$ cat src/rtl/mul_pipelined.sv
// mul_pipelined: 32x32 -> 64 pipelined integer multiplier, signed or unsigned per operand pair.
// Radix-4 Booth recoding, Wallace tree of 3:2 compressors, final carry-propagate add.
// A pair sampled at rising edge N appears on result just after edge N+2.
// Ports:
//   clk    - clock, rising edge
//   rst    - asynchronous active-high reset, clears every pipeline register
//   sign   - 1: x and y are two's complement; 0: both unsigned
//   x      - 32-bit multiplicand
//   y      - 32-bit multiplier
//   result - 64-bit product, registered
module mul_pipelined (
    input  logic        clk,
    input  logic        rst,
    input  logic        sign,
    input  logic [31:0] x,
    input  logic [31:0] y,
    output logic [63:0] result
);

    localparam int unsigned W    = 32;
    localparam int unsigned PW   = 64;
    localparam int unsigned NPP  = 17;
    localparam int unsigned NROW = NPP + 1;

    // 3:2 compressor: sum row and left-shifted carry row, modulo 2^64
    function automatic logic [PW-1:0] csa_sum(input logic [PW-1:0] a, input logic [PW-1:0] b,
                                              input logic [PW-1:0] c);
        return a ^ b ^ c;
    endfunction

    function automatic logic [PW-1:0] csa_carry(input logic [PW-1:0] a, input logic [PW-1:0] b,
                                                input logic [PW-1:0] c);
        return ((a & b) | (a & c) | (b & c)) << 1;
    endfunction

    logic [W-1:0]  x_q;
    logic [W-1:0]  y_q;
    logic          sign_q;
    logic [PW-1:0] sum_q;
    logic [PW-1:0] carry_q;

    logic [W:0]    xe;
    logic [W:0]    ye;
    logic [W+2:0]  yb;
    logic [PW-1:0] xs;
    logic [PW-1:0] x2;
    logic [PW-1:0] rows [NROW];
    logic [PW-1:0] corr;
    logic [PW-1:0] l1 [12];
    logic [PW-1:0] l2 [8];
    logic [PW-1:0] l3 [6];
    logic [PW-1:0] l4 [4];
    logic [PW-1:0] l5 [3];
    logic [PW-1:0] sum_c;
    logic [PW-1:0] carry_c;

    // Stage 0: operand sampling registers
    always_ff @(posedge clk or posedge rst) begin
        if (rst) begin
            x_q    <= '0;
            y_q    <= '0;
            sign_q <= 1'b0;
        end else begin
            x_q    <= x;
            y_q    <= y;
            sign_q <= sign;
        end
    end

    // Operand extension to 33 bits so unsigned values ride the signed Booth datapath
    always_comb begin
        xe = {sign_q & x_q[W-1], x_q};
        ye = {sign_q & y_q[W-1], y_q};
        xs = {{(PW-W-1){xe[W]}}, xe};
        x2 = xs << 1;
        // yb[k+1] = ye[k]; yb[0] is the implicit y[-1]; top bit repeats the sign
        yb = {ye[W], ye, 1'b0};
    end

    // Booth recoding: 17 partial products plus one row of negation +1 bits
    always_comb begin
        logic [2:0]    b;
        logic          one;
        logic          two;
        logic          neg;
        logic [PW-1:0] mag;
        logic [PW-1:0] t;
        corr = '0;
        b    = '0;
        one  = 1'b0;
        two  = 1'b0;
        neg  = 1'b0;
        mag  = '0;
        t    = '0;
        for (int i = 0; i < NROW; i++) begin
            rows[i] = '0;
        end
        for (int i = 0; i < NPP; i++) begin
            b   = yb[2*i +: 3];
            one = b[1] ^ b[0];
            two = (b[2] & ~b[1] & ~b[0]) | (~b[2] & b[1] & b[0]);
            // digit 111 is zero: leave neg clear so no stray +1 is injected
            neg = b[2] & ~(b[1] & b[0]);
            mag = ({PW{one}} & xs) | ({PW{two}} & x2);
            t   = mag ^ {PW{neg}};
            // shifting after inversion leaves zeros below 2i, so only +1 at bit 2i is needed
            rows[i]    = t << (2 * i);
            corr[2*i]  = neg;
        end
        rows[NROW-1] = corr;
    end

    // Wallace tree: 18 -> 12 -> 8 -> 6 -> 4 -> 3 -> 2 rows
    always_comb begin
        for (int g = 0; g < 6; g++) begin
            l1[2*g]   = csa_sum  (rows[3*g], rows[3*g+1], rows[3*g+2]);
            l1[2*g+1] = csa_carry(rows[3*g], rows[3*g+1], rows[3*g+2]);
        end
        for (int g = 0; g < 4; g++) begin
            l2[2*g]   = csa_sum  (l1[3*g], l1[3*g+1], l1[3*g+2]);
            l2[2*g+1] = csa_carry(l1[3*g], l1[3*g+1], l1[3*g+2]);
        end
        for (int g = 0; g < 2; g++) begin
            l3[2*g]   = csa_sum  (l2[3*g], l2[3*g+1], l2[3*g+2]);
            l3[2*g+1] = csa_carry(l2[3*g], l2[3*g+1], l2[3*g+2]);
        end
        l3[4] = l2[6];
        l3[5] = l2[7];
        for (int g = 0; g < 2; g++) begin
            l4[2*g]   = csa_sum  (l3[3*g], l3[3*g+1], l3[3*g+2]);
            l4[2*g+1] = csa_carry(l3[3*g], l3[3*g+1], l3[3*g+2]);
        end
        l5[0]   = csa_sum  (l4[0], l4[1], l4[2]);
        l5[1]   = csa_carry(l4[0], l4[1], l4[2]);
        l5[2]   = l4[3];
        sum_c   = csa_sum  (l5[0], l5[1], l5[2]);
        carry_c = csa_carry(l5[0], l5[1], l5[2]);
    end

    // Stage 1: carry-save vectors
    always_ff @(posedge clk or posedge rst) begin
        if (rst) begin
            sum_q   <= '0;
            carry_q <= '0;
        end else begin
            sum_q   <= sum_c;
            carry_q <= carry_c;
        end
    end

    // Stage 2: final carry-propagate add
    always_ff @(posedge clk or posedge rst) begin
        if (rst) begin
            result <= '0;
        end else begin
            result <= sum_q + carry_q;
        end
    end

endmodule

$ cat config.mk
export PLATFORM = ihp-sg13g2
export DESIGN_NAME = mul_pipelined
export DESIGN_NICKNAME = d
export VERILOG_FILES = /design/src/rtl/mul_pipelined.sv
export SDC_FILE = /design/constraint.sdc
export NUM_CORES = 2
export LEC_CHECK = 0
export BUFFER_PORTS_ARGS = -buffer_cell sg13g2_buf_2
export CORE_AREA = 24 24 463 466
export CTS_CLUSTER_DIAMETER = 30
export CTS_CLUSTER_SIZE = 8
export DETAILED_ROUTE_END_ITERATION = 10
export DIE_AREA = 0 0 487 490
export PLACE_DENSITY_LB_ADDON = 0.3
export SETUP_SLACK_MARGIN = 0.4
export SKIP_CTS_REPAIR_TIMING = 1
export SLEW_MARGIN = 20
export SYNTH_ARGS = -nofsm -noshare
export SYNTH_HDL_FRONTEND = slang
export SYNTH_SLANG_ARGS = --single-unit
$ cat constraint.sdc
create_clock -name clk -period 5.85 [get_ports clk]
set_clock_uncertainty 0.05 [all_clocks]
set_input_delay 0.585 -clock clk [delete_from_list [all_inputs] [get_ports clk]]
set_output_delay 0.585 -clock clk [all_outputs]
set_load 0.005 [all_outputs]
======== Yosys cells after proc, flatten, opt, wreduce, memory -nomap -nowiden ========
Cells that the tools add are included.
operators by class
  $add $sub $neg .......................... 1
  multipliers ............................. 0
  div/mod/pow operators ................... 0
  $lt $le $gt $ge ......................... 0
  eq/ne operators ......................... 0
  shifts and indexed selects .............. 0
  mux-type cells .......................... 0
  bitwise operators ....................... 352
  reductions and logical operators ........ 0
operators by type and width
  cell              number
  $and A63 B63 Y63  46
  $xor A64 B64 Y64  32
  $or A63 B63 Y63   32
  $and A64 B64 Y64  2
  $and A63 B33 Y63  2
  $and A62 B62 Y62  2
  $and A60 B60 Y60  2
  $and A58 B58 Y58  2
  $and A56 B56 Y56  2
  $and A54 B54 Y54  2
  $and A52 B52 Y52  2
  $and A50 B50 Y50  2
  $and A48 B48 Y48  2
  $and A1 B1 Y1     95
  $and A46 B46 Y46  2
  $and A44 B44 Y44  2
  $and A42 B42 Y42  2
  $and A40 B40 Y40  2
  $and A38 B38 Y38  2
  $and A36 B36 Y36  2
  $and A34 B34 Y34  2
  $add A64 B64 Y64  1
  $or A64 B64 Y64   1
  $xor A64 B33 Y64  1
  other kinds (35)  111
storage, ports and cells
  flip-flop bits (word level) ............. 256
  bits in latches ......................... 0
  bits in writable memories ............... 0
  memory bits (read-only) ................. 0
  bits of input ports ..................... 67
  memories ................................ 0

======== Depth between registers and ports, before layout ========
  depth after elaboration ................. 25
  depth in mapped cells ................... 24
  depth with buffers taken out ............ 16

======== Worst setup path before layout ========
Ideal clock, no wire load.
  path kind ............................... flip-flop to flip-flop
  start ................................... register x_q[31]
  end ..................................... register sum_q[37]
  setup time .............................. 0.127 ns
  arrival time ............................ 2.344 ns
  setup slack ............................. 3.330 ns
  stages on the path, launching flop included .. 21
  period minus slack after synthesis ...... 2.520 ns
  cells stage by stage .................... dfrbpq_1 buf_16 and2_1 buf_4 buf_8 nand2_1 o21ai_1 buf_8 nand2_1 and2_1 xnor2_1 xor2_1 xnor2_1 or2_1 a21oi_1 or2_1 a21oi_1 xnor2_1 xnor2_1 xnor2_1 xnor2_1
between the ends
  word-level cells in the longest chain between the ends .. 21
  elaborated cells on any way between the ends .. 55
  those cells by class .................... 55 x bitwise
ends and longest elaborated chain
  element                          line  RTL
  start, declared                  36    logic [W-1:0] x_q;
  start signal, assigned           60    x_q <= '0;
  start signal, assigned           64    x_q <= x;
  $and A1 B1 Y1                    72    xe = {sign_q & x_q[W-1], x_q};
  $and A64 B64 Y64                 104   mag = ({PW{one}} & xs) | ({PW{two}} & x2);
  $or A64 B64 Y64                  104
  $xor A64 B64 Y64                 105   t = mag ^ {PW{neg}};
  $and A63 B63 Y63                 33    return ((a & b) | (a & c) | (b & c)) << 1;
  $or A63 B63 Y63 (2 in a row)     33
  $and A63 B63 Y63                 33
  $or A63 B63 Y63 (2 in a row)     33
  $and A63 B63 Y63                 33
  $or A63 B63 Y63 (2 in a row)     33
  $and A63 B63 Y63                 33
  $or A63 B63 Y63 (2 in a row)     33
  $and A63 B63 Y63                 33
  $or A63 B63 Y63 (2 in a row)     33
  $xor A64 B64 Y64 * (2 in a row)  28    return a ^ b ^ c;
  named net sum_c[37]              54    logic [PW-1:0] sum_c;
  end signal, assigned             146   sum_q <= sum_c;
  end, declared                    39    logic [PW-1:0] sum_q;
Mark *: on every way through the listed nets, which the timed path passes. The rest lies on a longest branch.

======== Worst setup path in the final report ========
  start ................................... register x_q[31]
  end ..................................... register carry_q[59]
between the ends
  word-level cells in the longest chain between the ends .. 22
  elaborated cells on any way between the ends .. 159
  those cells by class .................... 159 x bitwise
ends and longest elaborated chain
  element                                         line  RTL
  $and A1 B1 Y1                                   72
  $and A64 B64 Y64, or another cell as far along  104
  $or A64 B64 Y64, or another cell as far along   104
  $xor A64 B64 Y64, or another cell as far along  105
  $and A63 B63 Y63                                33
  $or A63 B63 Y63 (2 in a row)                    33
  $and A63 B63 Y63                                33
  $or A63 B63 Y63 (2 in a row)                    33
  [... 3 more ...]                                -
  $and A63 B63 Y63                                33
  $or A63 B63 Y63 (2 in a row)                    33
  $and A63 B63 Y63                                33
  $or A63 B63 Y63 (2 in a row)                    33
  $and A63 B63 Y63                                33
  $or A63 B63 Y63                                 33
  $or A63 B63 Y63 *                               33
  named net carry_c[59]                           55    logic [PW-1:0] carry_c;
  end signal, assigned                            147   carry_q <= carry_c;
  end, declared                                   40    logic [PW-1:0] carry_q;
Marked as above.

==> flow_summary.yaml <==
sta:
  worst_hold_slack_ps: 140
  hold_viol_final: 0
  timing.fmax_ghz: 0.240
  final.setup.tns_ps: 0
  slew_violations: 0
  drv_fanout: 2
  rsz0062_at_grt: "no"
  maxSlewHeadroom_pct: 66.6
  worst_slew_pin_slew_ps: 837
  period_needed_ps: 4170
  finalCritPeriodShare_pct: 71.2
  setup_viol: 0
clocking:
  cts_tree: "built"
  htree_levels: 4
  clockRootBuffer: "buf_16"
  clock_path_buffers: 3
  path_clk_slew_ps: 20
  clk_latency_ps: 350
  cts_buffers: 79
  cts_sinks: 252
floorplan:
  dieArea_mm2: 0.239
  ios: 131
  n_tap_cell: 0
  initial_core_util_pct: 44.7
  num_rows: 116
  core_mm2: 0.192
  die_h_um: 490
  die_x_um: 487
detailed_routing:
  finalWirelength_um: 221000
  wl_per_cell_um: 31.8
  firstDrtPassIters: 5
  drc_errors: 0
  vias: 46300
  ant_nets: 0
  drtIter0Drc: 3523
  routed_via_density: 6.66
pwr:
  power_leakage_nw: 7080
  intPower_mw: 13.0
  p_comb_share_pct: 67.4
  vdd_drop_max_uv: 12300
  power_density_mw_per_mm2: 273
  seq_power_share_pct: 19.3
  switching_share_pct: 43.9
  clkPwrFrac_pct: 13.3
  switching_power_mw: 10.2
critical_path:
  arrival_ps: 4330
  r2r_start: "x_q[31]$_DFF_PP0_"
  worstPathMaxFanout: 8
  r2r_setup_slack_ps: 1680
  crit_required_ps: 6010
  regToRegEndpoint: "carry_q[59]$_DFF_PP0_"
  cp-end-kind: "flop"
  critPathLaunchType: "flop"
  crit_start: "x_q[31]$_DFF_PP0_"
  crit_type: "flop to flop"
  worstRegToRegCells: 18
run:
  cap_violations: 0
placed_design:
  dp_cells: 6827
  gp_congestion: 0.568
  dp_hpwl_um: 189000
  portBuffers: 130
min_path:
  worst_hold_path_type: "flop to flop"
  hold_end: "result[0]$_DFF_PP0_"
  hold_start: "sum_q[0]$_DFF_PP0_"
  whs_path_depth: 0
yosys:
  seq_area_frac_synth_pct: 14.4
  yosys_warnings: 1
  synth-seq-cells: 252
  post-synth-top-area-fraction_pct: 16.9
  syn-instance-count: 7087
  yosysTopAreaCell: "xnor2_1"
  synth.most_common_cell: "xnor2_1"
  synth_cell_types: 38
  synthTopCellsByCount: "xnor2_1, nor2_1, xor2_1, o21ai_1, nand2_1"
  synth_area_mm2: 0.0860
  synth.area.top_cells: "xnor2_1, dfrbpq_1, xor2_1, nor2_1, o21ai_1"
  ys.flop_type: "dfrbpq_1"
  syn_area_per_cell_um2: 12.1
  synthesis.nets: 7154
layout:
  drive_gt1_share_pct: 4.16
  areaGrowthSynthToFinish_pct: -1.09
  nets: 6975
  fin_cells: 6953
  final_util_pct: 44.2
  fillers: 12200
grt:
  grt_antenna_before_repair: 1
  grtUsageTotal_pct: 11.7
  grt_pass1_vias: 44100
  overflow: 0
  grt_pass1_wl_um: 322000
  grt_max_degree: 17
status:
  failed_checks: "max-fanout violations"
  run_status: "finished, violations left"
## kinds of logic (layout without fill, tap and decap cells)
logic type | count (synthesis) | after routing | share of synthesized area, %
xor+xnor | 1750 | 1750 | 29.5
compound gates | 1751 | 1751 | 21.9
mux | 26 | 26 | 0.572
simple gates | 2181 | 2181 | 20.2
flops | 252 | 252 | 14.4
buf+inv | 1127 | 991 | 13.5
other cells | 0 | 2 | 0
## through the flow
stage	cell area, µm²	setup slack, ps	total power, mW
final	85100	1680	23.2
after global routing	85100	1390	25.0
after CTS	85100	1790	23.2
after detailed placement	80700	1820	20.0
after global placement	80700	1900	19.6
after floorplan	86000	749	17.0
## cell usage in the layout, fill, tap and decap left out, drive strengths merged, types with 6 or more instances in the layout
cell and instances:
a22oi 104, nand3 65, o21ai 621, or2 99, or3 6, mux2 25, dfrbpq 252, a21oi 471
a21o 177, buf 831, and3 18, nand3b 10, a221oi 378, nand2 581, nor4 16, nor3 110
xnor2 1002, nand2b 124, nor2 916, nand4 8, and2 125, inv 160, nor2b 100, xor2 748
## power by group through the flow
stage                     Sequential [mW]  Clock (mW)  Combinational (mW)
after floorplan                      4.27           0                12.8
after global placement               4.49           0                15.1
after detailed placement             4.50           0                15.5
after CTS                            4.48        3.12                15.6
after global routing                 4.54        3.22                17.3
final                                4.48        3.10                15.7
## worst max-delay path by stage
stage               depth (start not counted)  slack [ps]                     to
finish                                     18        1680  carry_q[59]$_DFF_PP0_
global route                               16        1390    sum_q[57]$_DFF_PP0_
CTS                                        18        1790  carry_q[59]$_DFF_PP0_
detailed placement                         18        1820  carry_q[59]$_DFF_PP0_
global placement                           20        1900  carry_q[59]$_DFF_PP0_
floorplan                                   1         750  carry_q[10]$_DFF_PP0_
## worst max-delay path: stages, from the launching register on
cell	delay (ps)
dfrbpq_1	270
buf_1	260
and2_1	280
buf_1	260
nand2_1	130
o21ai_1	470
nand2_1	250
nor2_1	420
and2_1	260
and2_1	200
nor2_1	160
buf_1	220
xor2_1	250
and2_1	140
o21ai_1	80
a21oi_1	90
o21ai_1	70
a221oi_1	150
inv_1	50
## state kept, by name, indices dropped and copies added (netlist names)
signal   flops
sum_q       64
sign_q       1
carry_q     59
y_q         32
x_q         32
result      64
## per-layer routing
| layer | GRT usage [%] | routed length, µm |
|---|---|---|
| Metal3 | 22.0 | 113000 |
| Metal2 | 24.0 | 91600 |
| Metal5 | 0.217 | 1740 |
| Metal4 | 0.562 | 15000 |
## area by class of cell
class	count	area (µm²)	area share, %
Multi-Input combinational cell	5708	62100	73.0
Antenna cell	2	10.9	0.0128
Inverter	131	720	0.847
Sequential cell	252	12300	14.5
Timing Repair Buffer	736	5580	6.56
Clock inverter	29	220	0.258
Clock buffer	95	4110	4.83
(Power assumes the default switching activity.)
